===== src/rtl/neo_slot_pkg.sv =====
// Shared constants for the multi-slot cartridge controller.
// Holds the DTACK state machine encoding and the latched cycle type encoding.
package neo_slot_pkg;

   typedef logic [2:0] state_t;

   localparam state_t ST_IDLE = 3'd0;
   localparam state_t ST_WAIT = 3'd1;
   localparam state_t ST_ACK  = 3'd2;
   localparam state_t ST_EXT  = 3'd3;
   localparam state_t ST_BERR = 3'd4;

   localparam logic CYC_ROM  = 1'b0;
   localparam logic CYC_PORT = 1'b1;

endpackage


===== src/rtl/neo_slot_decode.sv =====
// Slot select decoder (purely combinational).
// Ports:
//   slot_sel     in   current slot register
//   enable       in   slot decode enable; low forces every select high
//   n_slot_cs    out  one-hot active-low slot selects
//   slot_invalid out  slot register points past the last fitted slot
module neo_slot_decode
   import neo_slot_pkg::*;
#(
   parameter int NUM_SLOTS = 6,
   parameter int SEL_W     = 3
) (
   input  logic [SEL_W-1:0]     slot_sel,
   input  logic                 enable,
   output logic [NUM_SLOTS-1:0] n_slot_cs,
   output logic                 slot_invalid
);

   // An out-of-range register value matches no index, so all selects stay high.
   always_comb begin
      n_slot_cs = '1;
      for (int i = 0; i < NUM_SLOTS; i++) begin
         if (enable && (slot_sel == SEL_W'(i))) n_slot_cs[i] = 1'b0;
      end
   end

   assign slot_invalid = (32'(slot_sel) >= NUM_SLOTS);

endmodule


===== src/rtl/neo_slot_ctrl.sv =====
// Multi-slot cartridge controller: slot select register, slot decode and
// 68K DTACK / bus-error generation for ROM and port cycles.
// Ports:
//   CLK_68KCLK   in   block clock
//   nRESET       in   synchronous active-low reset
//   ENABLE       in   slot decode enable
//   nSLOTWR      in   slot register write strobe (falling edge loads SLOT_DIN)
//   SLOT_DIN     in   new slot number
//   nROMOE       in   ROM read strobe
//   nPORTCYC     in   port cycle strobe
//   nROMWAIT     in   per-slot ROM wait strap (0 = one wait state)
//   nPWAIT       in   per-slot {nPWAIT1,nPWAIT0} port wait straps
//   PDTACK       in   per-slot external acknowledge strap for port cycles
//   nEXTDTACK    in   external acknowledge from cartridge
//   nSLOTCS      out  one-hot active-low slot selects
//   SLOT_SEL     out  current slot register
//   SLOT_INVALID out  slot register >= NUM_SLOTS
//   nDTACK       out  acknowledge to 68K (registered)
//   nBERR        out  bus error to 68K (registered)
//
// state   | meaning
// IDLE    | no cycle in progress, watching for a strobe falling edge
// WAIT    | counting ROM/port wait states
// ACK     | nDTACK low until the active strobe releases
// EXT     | waiting for nEXTDTACK with a timeout running
// BERR    | nBERR low until the active strobe releases
module neo_slot_ctrl
   import neo_slot_pkg::*;
#(
   parameter int NUM_SLOTS = 6,
   parameter int SEL_W     = 3,
   parameter int TIMEOUT   = 64
) (
   input  logic                   CLK_68KCLK,
   input  logic                   nRESET,
   input  logic                   ENABLE,
   input  logic                   nSLOTWR,
   input  logic [SEL_W-1:0]       SLOT_DIN,
   input  logic                   nROMOE,
   input  logic                   nPORTCYC,
   input  logic [NUM_SLOTS-1:0]   nROMWAIT,
   input  logic [2*NUM_SLOTS-1:0] nPWAIT,
   input  logic [NUM_SLOTS-1:0]   PDTACK,
   input  logic                   nEXTDTACK,
   output logic [NUM_SLOTS-1:0]   nSLOTCS,
   output logic [SEL_W-1:0]       SLOT_SEL,
   output logic                   SLOT_INVALID,
   output logic                   nDTACK,
   output logic                   nBERR
);

   logic [SEL_W-1:0] slot_q;
   logic             nslotwr_q, nromoe_q, nportcyc_q;
   logic             rom_fall_q, port_fall_q;
   state_t           state_q, state_d;
   logic             cyc_q, cyc_d;
   logic [1:0]       wcnt_q, wcnt_d;
   logic [7:0]       tcnt_q, tcnt_d;
   logic             ndtack_d, nberr_d;

   logic             s_romwait, s_pdtack;
   logic [1:0]       s_pwait, start_w, wcnt_dec;
   logic             strobe_hi;

   neo_slot_decode #(
      .NUM_SLOTS (NUM_SLOTS),
      .SEL_W     (SEL_W)
   ) u_decode (
      .slot_sel     (slot_q),
      .enable       (ENABLE),
      .n_slot_cs    (nSLOTCS),
      .slot_invalid (SLOT_INVALID)
   );

   assign SLOT_SEL = slot_q;

   // Straps of the selected slot; an invalid slot keeps the inactive
   // defaults, which yields zero waits and no external acknowledge.
   always_comb begin
      s_romwait = 1'b1;
      s_pwait   = 2'b11;
      s_pdtack  = 1'b0;
      for (int i = 0; i < NUM_SLOTS; i++) begin
         if (slot_q == SEL_W'(i)) begin
            s_romwait = nROMWAIT[i];
            s_pwait   = nPWAIT[2*i +: 2];
            s_pdtack  = PDTACK[i];
         end
      end
   end

   assign start_w   = rom_fall_q ? {1'b0, ~s_romwait} : ~s_pwait;
   assign strobe_hi = (cyc_q == CYC_ROM) ? nROMOE : nPORTCYC;
   assign wcnt_dec  = wcnt_q - 2'd1;

   always_ff @(posedge CLK_68KCLK) begin
      if (!nRESET) begin
         slot_q      <= '0;
         nslotwr_q   <= 1'b1;
         nromoe_q    <= 1'b1;
         nportcyc_q  <= 1'b1;
         rom_fall_q  <= 1'b0;
         port_fall_q <= 1'b0;
         state_q     <= ST_IDLE;
         cyc_q       <= CYC_ROM;
         wcnt_q      <= '0;
         tcnt_q      <= '0;
         nDTACK      <= 1'b1;
         nBERR       <= 1'b1;
      end else begin
         nslotwr_q   <= nSLOTWR;
         nromoe_q    <= nROMOE;
         nportcyc_q  <= nPORTCYC;
         // Strobe falls are registered so a cycle starts one clock after
         // the edge, giving the 2 + W clock acknowledge latency.
         rom_fall_q  <= nromoe_q & ~nROMOE;
         port_fall_q <= nportcyc_q & ~nPORTCYC;
         if (nslotwr_q && !nSLOTWR) slot_q <= SLOT_DIN;
         state_q     <= state_d;
         cyc_q       <= cyc_d;
         wcnt_q      <= wcnt_d;
         tcnt_q      <= tcnt_d;
         nDTACK      <= ndtack_d;
         nBERR       <= nberr_d;
      end
   end

   always_comb begin
      state_d = state_q;
      cyc_d   = cyc_q;
      wcnt_d  = wcnt_q;
      tcnt_d  = tcnt_q;
      case (state_q)
         ST_IDLE: begin
            if (rom_fall_q || port_fall_q) begin
               cyc_d = rom_fall_q ? CYC_ROM : CYC_PORT;
               if (!rom_fall_q && s_pdtack) begin
                  state_d = ST_EXT;
                  tcnt_d  = 8'(TIMEOUT - 1);
               end else if (start_w != 2'd0) begin
                  state_d = ST_WAIT;
                  wcnt_d  = start_w;
               end else begin
                  state_d = ST_ACK;
               end
            end
         end
         ST_WAIT: begin
            if (strobe_hi) begin
               state_d = ST_IDLE;
            end else begin
               wcnt_d = wcnt_dec;
               if (wcnt_dec == 2'd0) state_d = ST_ACK;
            end
         end
         ST_EXT: begin
            if (strobe_hi)           state_d = ST_IDLE;
            else if (!nEXTDTACK)     state_d = ST_ACK;
            else if (tcnt_q == 8'd0) state_d = ST_BERR;
            else                     tcnt_d  = tcnt_q - 8'd1;
         end
         ST_ACK, ST_BERR: begin
            if (strobe_hi) state_d = ST_IDLE;
         end
         default: state_d = ST_IDLE;
      endcase
   end

   always_comb begin
      ndtack_d = (state_d != ST_ACK);
      nberr_d  = (state_d != ST_BERR);
   end

endmodule


===== config.mk =====
export PLATFORM = ihp-sg13g2
export DESIGN_NAME = neo_slot_ctrl
export DESIGN_NICKNAME = d
export VERILOG_FILES = /design/src/rtl/neo_slot_pkg.sv /design/src/rtl/neo_slot_decode.sv /design/src/rtl/neo_slot_ctrl.sv
export SDC_FILE = /design/constraint.sdc
export NUM_CORES = 1
export LEC_CHECK = 0
export ABC_AREA = 1
export BUFFER_PORTS_ARGS = -buffer_cell sg13g2_buf_2
export CORE_UTILIZATION = 54
export CTS_CLUSTER_DIAMETER = 100
export CTS_CLUSTER_SIZE = 7
export DETAILED_ROUTE_END_ITERATION = 8
export PLACE_DENSITY = 0.82
export SYNTH_ARGS = -nofsm -noshare
export SYNTH_HDL_FRONTEND = slang
export SYNTH_SLANG_ARGS = --single-unit

===== constraint.sdc =====
create_clock -name CLK_68KCLK -period 1.3 [get_ports CLK_68KCLK]
set_input_delay 0.195 -clock CLK_68KCLK [delete_from_list [all_inputs] [get_ports CLK_68KCLK]]
set_output_delay 0.195 -clock CLK_68KCLK [all_outputs]
set_load 0.1 [all_outputs]

==> results.txt, run 1 <==
Each instance of the synthesized netlist takes up on average between 10 and 15 um2. The total of buffers placed on input and output ports came out at 45. Across the VDD grid, the largest voltage drop is 4.62 mV. The cell area after synthesis came out at around 2800 um2.

The first global-routing pass estimated 8140 um of wire. The first-pass iteration count of the detailed router came out at 4. In this run the register-to-register setup slack is between 0.02 and 0.03 ns. The HPWL reported at the end of detailed placement came out at 4210 um. The horizontal die dimension is about 110 um. The pin count of the biggest net entering global routing came out at 9.

The tightest hold margin is approximately 0.17 ns. The setup slack at placement is 0.0416 ns. The number of cells produced by synthesis is around 200. The worst pin sits at a relative slew slack of 0.912. Derived from the worst setup path, the maximum achievable clock frequency is 785 MHz. Tracing the worst setup path back leads to its startpoint at tcnt_q[0].

The critical path required time is approximately 1.4 ns. The sequential cells in the finished layout cover a total of ~1200 um2. The cell-internal power is 1.36 mW.

The starting density of the core came out at 0.576. The hold violation count in the final report is 0. STA classifies the critical path startpoint as a flip-flop. dfrbpq_1 takes more of the synthesized area than any other cell. In this run, post-CTS hold repair placed 0 buffers. The CTS clock-pin slew for the worst setup and hold paths came out at ~0.05 ns. The number of levels in the clock H-tree came out at 2. The overall routed net length is around 5300 um. Measured in cells, the most critical reg-to-reg path has a length of 11.

The worst setup slack after layout came out at ~0.026 ns. The net switching fraction of the power is 0.236. The aggregate global-route resource usage came out at 0.0659. Tap insertion was completed with 0 tapcells.

The worst path needs about 1.3 ns of the cycle, external delays included. The share of the synthesized area in the top cell type is 0.420. The slew at the pin with the worst max-slew slack came out at approximately 0.22 ns. The final-stage net count came out at approximately 330.

The synthesized flop and latch total came out at 24. In this run the remaining antenna-violating nets after routing total 0. In this run the worst path has a maximum fanout of 8. The die is approximately 110 um tall. The final critical-path share of the clock period came out at 0.980.

The path class of the tightest hold or removal check is in -> reg. The layout has about 250 filler cells. The arrival time of data at the critical path endpoint came out at roughly 1.3 ns.

The number of global-route vias before repair came out at 1,469. The number of endpoints failing setup at the final stage came out at 0. The die outline area is 11,500 um2. The flow ran to the end, and the final reports show no timing, DRC or antenna violations. The clock net sink count is 24.

The core footprint came out at a little under 5000 um2. The max-fanout violation count came to 0. The endpoint type of the worst setup path is a flip-flop.

The area growth from synthesis to final layout is 28.2%. In this run, CTS created clock tree buffers numbering 5. The boundary pin count came out at 46.

The analysis attributes to cell leakage a power of roughly 98 nW. The congestion estimate from routability-driven global placement came to ~0.45. The final clock skew is around 0.0049 ns.

For this run, the number of Yosys warnings is 1. The area of the multi-input gates is around 1400 um2. Setup repair after global routing could not meet its margin everywhere. TritonCTS built the clock tree. The sequential cell fraction of total power is 0.603. Power spread over the standard cell area amounts to around 500 nW/um2.

The number of max-capacitance violations reported came out at 0. The remaining design rule violation count is 0. The number of DRC violations after detailed-routing iteration 0 came out at 61. The cell sitting at the root of the clock tree is a buf_4.

The clock latency of the later-clocked register in the worst-skew pair came out at 0.19 ns. The average via count per standard cell came out at between 4 and 5. The count of standard-cell rows came out at 18. The number of vias in the routed layout came out at around 1,500. The number of antenna violations at the first check in global routing came to 0.

The residual overflow from global routing came out at 0. The maximum clock insertion buffer count came out at 2. After synthesis, the cell types taking the most area are dfrbpq_1 42%, nand2_1 7.8%, inv_1 5.8%.

The count of cell types in the netlist came out at 28. The clock share of power is 0.180. The final max-slew violation count is 0. The average routed wire per standard cell came out at 17.7 um. The proportion of power drawn by combinational gates came out at 0.217. The critical path is of the reg -> reg type. The switching power is 0.421 mW.

The capture point of the critical path is tcnt_q[6]. The fraction of final layout cells with drive strength greater than 1 is 0.315. The sequential fraction of the synthesis area is 0.420. The worst register-to-register path ends at tcnt_q[6].

The startpoint identified for the worst register-to-register timing path is tcnt_q[0]. The number of inserted diodes is 0. The final cell utilization of the core is 0.738.
[cells in the mapped netlist (all sizes together)]
cell	count
inv	35
nor2	15
o21ai	17
nand3	16
xnor2	1
nor3	9
and3	1
nand2b	8
a221oi	1
buf	2
tiehi	1
a21o	1
nor4	1
a22oi	7
dfrbpq	24
nor2b	7
a21oi	14
nand2	43
[worst min path at each step]
stage	slack, ns	start	endpoint	cells after the start
after floorplan	0.24	nromoe_q	rom_fall_q	1
after global placement	0.25	nromoe_q	rom_fall_q	1
final	0.17	SLOT_DIN[0]	SLOT_SEL[0]	3
after detailed placement	0.25	nromoe_q	rom_fall_q	1
after CTS	0.16	SLOT_DIN[0]	SLOT_SEL[0]	3
after global routing	0.16	SLOT_DIN[2]	SLOT_SEL[2]	3
[cells in the final DEF (no fill, tap or decap), drive strengths merged]
cell type,netlist,layout
inv,35,35
a21oi,14,14
nor2b,7,7
buf,2,74
nor2,15,15
o21ai,17,17
xnor2,1,1
dfrbpq,24,24
a221oi,1,1
nor4,1,1
a22oi,7,7
and3,1,1
tiehi,1,24
nor3,9,9
a21o,1,1
nand3,16,16
nand2,43,43
nand2b,8,8
[cell type report]
| cell class | instances | share of cell area |
|---|---|---|
| Inverter | 35 | 0.0621 |
| Multi-Input combinational cell | 141 | 0.377 |
| Clock buffer | 8 | 0.0263 |
| Sequential cell | 24 | 0.330 |
| Tie cell | 24 | 0.0485 |
| Timing Repair Buffer | 66 | 0.157 |
[metal layers]
metal   routed length (um)  vias up  GRT usage
Metal5                  36        -          0
Metal3                2000       30     0.0942
Metal1                   -      839          -
Metal2                3070      606      0.180
Metal4                 182        5          0
[sequential cells by signal, summed over array words and instances (netlist names)]
name,count
wcnt_q,2
port_fall_q,1
nslotwr_q,1
rom_fall_q,1
tcnt_q,8
cyc_q,1
nromoe_q,1
state_q,3
nportcyc_q,1
SLOT_SEL,3
nBERR,1
nDTACK,1
[worst max-delay path: stages, from the launching register on]
cell and delay [ns]:
dfrbpq_2 0.20, nor2_2 0.07, nand2_2 0.07, nor4_2 0.18
nand2b_2 0.09, nor2_2 0.08, nor3_2 0.07, inv_4 0.05
nand2_2 0.10, o21ai_1 0.10, nand2_2 0.08, a21oi_2 0.06
[kinds of logic (layout without fill, tap and decap cells)]
| kind of cell | after synthesis | count (layout) | synth area share |
|---|---|---|---|
| xor+xnor | 1 | 1 | 0.00518 |
| buf+inv | 37 | 109 | 0.100 |
| other cells | 1 | 24 | 0.00259 |
| flops | 24 | 24 | 0.420 |
| compound gates | 40 | 40 | 0.139 |
| simple gates | 100 | 100 | 0.333 |
[repair_timing]
item / in CTS / in global routing
gates resized for setup: 0 / 5
setup endpoints to repair: 0 / 13
setup buffers: 0 / 17
[per-stage QoR]
step,area (um2),total power [mW],std cells,setup TNS [ns]
after global placement,3360,1.44,273,0
after floorplan,2980,1.36,226,-0.139
after CTS,3450,1.77,281,0
after detailed placement,3360,1.44,273,0
after global routing,3590,1.87,298,-0.866
final,3590,1.78,298,0
[power groups by stage]
stage | Sequential, mW | Combinational (mW) | Clock (mW)
finish | 1.07 | 0.386 | 0.321
global route | 1.08 | 0.429 | 0.361
CTS | 1.07 | 0.357 | 0.335
detailed placement | 1.09 | 0.355 | 0
global placement | 1.09 | 0.355 | 0
floorplan | 1.11 | 0.247 | 0
No activity file was read; power rests on OpenSTA's default activity.
==> run 2: changes to the inputs <==
MAX_ROUTING_LAYER = Metal4   (was unset)
PLACE_DENSITY = unset   (was 0.82)
PLACE_DENSITY_LB_ADDON = 0.3   (was unset)
==> run 2 against run 1 <==
The run now ends with setup timing unresolved. Sequential share of layout area is 0.56 points lower. Worst setup slack worse by 0.097 ns. Global-route usage is 2.8 points higher. Sequential power hardly changed. Die area stayed put. Combinational power is 7.3% higher. Critical path depth is 1 higher. Critical path type unchanged.
==> results.txt, run 2 (same netlist as run 1, synthesis figures left out) <==
The arrival time of data at the critical path endpoint came out at 1.44 ns (+0.10 ns). The average via count per standard cell is 5.27 (+6.0%). The number of well-tap cells placed came out at 0 (unchanged). The top achievable clock speed came out at 730 MHz (-7.1%). The first-pass iteration count of the detailed router came to 4 (unchanged). The aggregate global-route resource usage came to 0.0942 (+0.0283). The sequential cell fraction of total power is 0.593 (-0.010). The global-route wire length before repair is 8470 um (+4.1%).

The number of antenna violations at the first check in global routing was 0 (unchanged). The fraction of final layout cells with drive strength greater than 1 is 0.346 (+0.0302). The number of global-route vias before repair is 1,489 (+1.4%).

The pin count of the biggest net entering global routing is 9 (unchanged). The leakage power summed over all cells is 98.2 nW (+0.72%). The run finished, with violations left. The horizontal die dimension is 107 um (unchanged). The die span in y came out at 107 um (unchanged). The largest vdd supply drop was 6.19 mV (+34%).

The final critical-path share of the clock period is 1.05 (+0.0745). In the layout the commonest cells are 46 x buf_2, 29 x inv_1, 24 x tiehi, 24 x nand2_1, 20 x buf_1. The final max-slew violation count came out at 0 (unchanged).

By startpoint and endpoint, the worst setup path is classified as reg -> reg. The cell-internal power is 1.37 mW (+0.79%). The headroom to the max-slew limit is 0.912 (about the same).

The clock net sink count is 24 (unchanged). The number of nets with antenna violations after routing came to 0 (unchanged). From synthesis to final layout, the design area changed by 30.4%. Setup repair after global routing could not meet its margin everywhere. The slew at the pin with the worst max-slew slack came out at 0.220 ns (-0.00131 ns). The worst reg2reg path depth is 12 (+1). The maximum clock insertion buffer count is 2 (unchanged). The number of clock buffers inserted by TritonCTS is 5 (unchanged). The CTS clock-pin slew for the worst setup and hold paths is 0.04 ns (about the same). The clock latency of the later-clocked register in the worst-skew pair came out at 0.19 ns (about the same). The final clock skew came out at 0.00343 ns (-0.00145 ns). The count of standard-cell rows is 18 (unchanged). The total of buffers placed on input and output ports came to 45 (unchanged). The maximum fanout along the worst path is 6 (-2). The final total power was 1.81 mW (+1.5%). The max-fanout violation count came to 0 (unchanged). The number of DRC violations after detailed-routing iteration 0 came to 82 (+34%). The final-stage net count came out at 331 (unchanged). The proportion of power drawn by combinational gates came to 0.229 (+0.012). The core footprint came out at 4870 um2 (unchanged). The boundary pin count came out at 46 (unchanged). The net switching fraction of the power is 0.242 (+0.00555). The nature of the critical path startpoint is a flip-flop. The number of max-capacitance violations reported came to 0 (unchanged).

The hold violation count in the final report is 0 (unchanged). The endpoint type of the worst setup path is a flip-flop. The power density over the cells came out at 495 nW/um2 (-0.19%).

The weighted congestion at the end of routability-driven global placement came to 0.554 (+23%). The number of inserted diodes is 0 (unchanged). The register with the most flip-flops in the final layout is tcnt_q. The average routed wire per standard cell came to 19.3 um (+8.8%). The checks that failed: setup timing. The HPWL reported at the end of detailed placement was 4390 um (+4.4%). The die outline area was 11,500 um2 (unchanged).

The switching power is 0.437 mW (+3.9%). TritonCTS built the clock tree. The number of flip-flops in the largest register came out at 8 (unchanged).

The overall routed net length is 5750 um (+8.8%). The worst setup slack after layout came out at -0.0706 ns (-0.0969 ns). The minimum clock period is 1.37 ns (+0.0969 ns). The clock tree root driver cell is buf_4. The cell count after placement is 275 (+0.73%). The remaining design rule violation count came out at 0 (unchanged). The number of vias in the routed layout came out at 1,569 (+6.0%).

The number of endpoints failing setup at the final stage is 3 (+3). The library cell used most frequently in the layout, excluding fill and tap cells, is buf_2. The residual overflow from global routing came out at 0 (unchanged). The count of non-filler cells in the finished layout is 298 (unchanged). The clock share of power is 0.178 (-0.002). The number of levels in the clock H-tree came out at 2 (unchanged). The tightest min-delay check is of the in -> reg type. The critical path required time is 1.37 ns (about the same).

The setup slack at placement came to -0.00142 ns (-0.0430 ns). The number of stages on the worst hold path came to 3 (unchanged). The starting density of the core came out at 0.576 (unchanged). The fill cell total of the finished layout is 229 (-7.7%).
## run 2: changes by cell type in the layout (fill, tap and decap cells not counted), moves of 2 or more
cell / previous run / this run
a21oi_1: 12 / 9
nand2_2: 16 / 19
buf_4: 5 / 7
nand2_1: 27 / 24
a21oi_2: 2 / 5
buf_1: 23 / 20
## run 2: routing by layer
layer | GRT usage | part of all wire | vias up | routed length [um]
Metal2 | 0.186 | 0.56 | 666 | 3210
Metal5 | - | 0 | - | 0
Metal3 | 0.0951 | 0.37 | 62 | 2100
Metal4 | 0.00128 | 0.076 | 0 | 437
Metal1 | - | - | 841 | -
## run 2: critical path, stage by stage (launching register included)
cell and delay, ns:
dfrbpq_2 0.23, buf_8 0.09, nor3_2 0.18, nand2b_1 0.11
nand2_2 0.04, a21oi_2 0.03, o21ai_1 0.05, nand2_2 0.10
nand2_2 0.06, nand3_1 0.17, nand3_1 0.09, nand2_1 0.06
nor2b_1 0.05
## run 2: repair_timing
action | CTS | global route
setup endpoints to repair | 3 | 11
setup buffers | 0 | 15
gates resized for setup | 1 | 15
pin swaps | 1 | 9
hold buffers | 0 | 0
## run 2: path summary, 6_finish.rpt
path | slack [ns] | to | startpoint
setup reg to reg | -0.07 | wcnt_q[0] | SLOT_SEL[2]
hold / removal | 0.17 | SLOT_SEL[0] | SLOT_DIN[0]
hold reg to reg | 0.26 | port_fall_q | nportcyc_q
setup / recovery | -0.07 | wcnt_q[0] | SLOT_SEL[2]
## run 2: power by group through the flow
stage,logic [mW],clock network [mW],registers [mW]
floorplan,0.247,0,1.11
global placement,0.360,0,1.08
detailed placement,0.364,0,1.08
CTS,0.366,0.331,1.07
global route,0.454,0.358,1.08
finish,0.414,0.321,1.07
## run 2: cell type report
class                   count  area, um2  area share
flip-flops and latches     24       1180       0.324
repair buffers             66        593       0.162
inverters                  35        227      0.0621
clock buffers               8       94.3      0.0258
multi-input cells         141       1380       0.378
tie cells                  24        174      0.0477
## run 2: metrics by stage
step	utilization	hold slack, ns	TNS [ns]	area [um2]
floorplan	-	0.245	-0.139	2980
global placement	0.695	0.249	0	3380
detailed placement	0.695	0.250	-0.00142	3380
CTS	0.715	0.161	0	3480
global route	0.751	0.167	-0.993	3650
finish	0.751	0.167	-0.161	3650
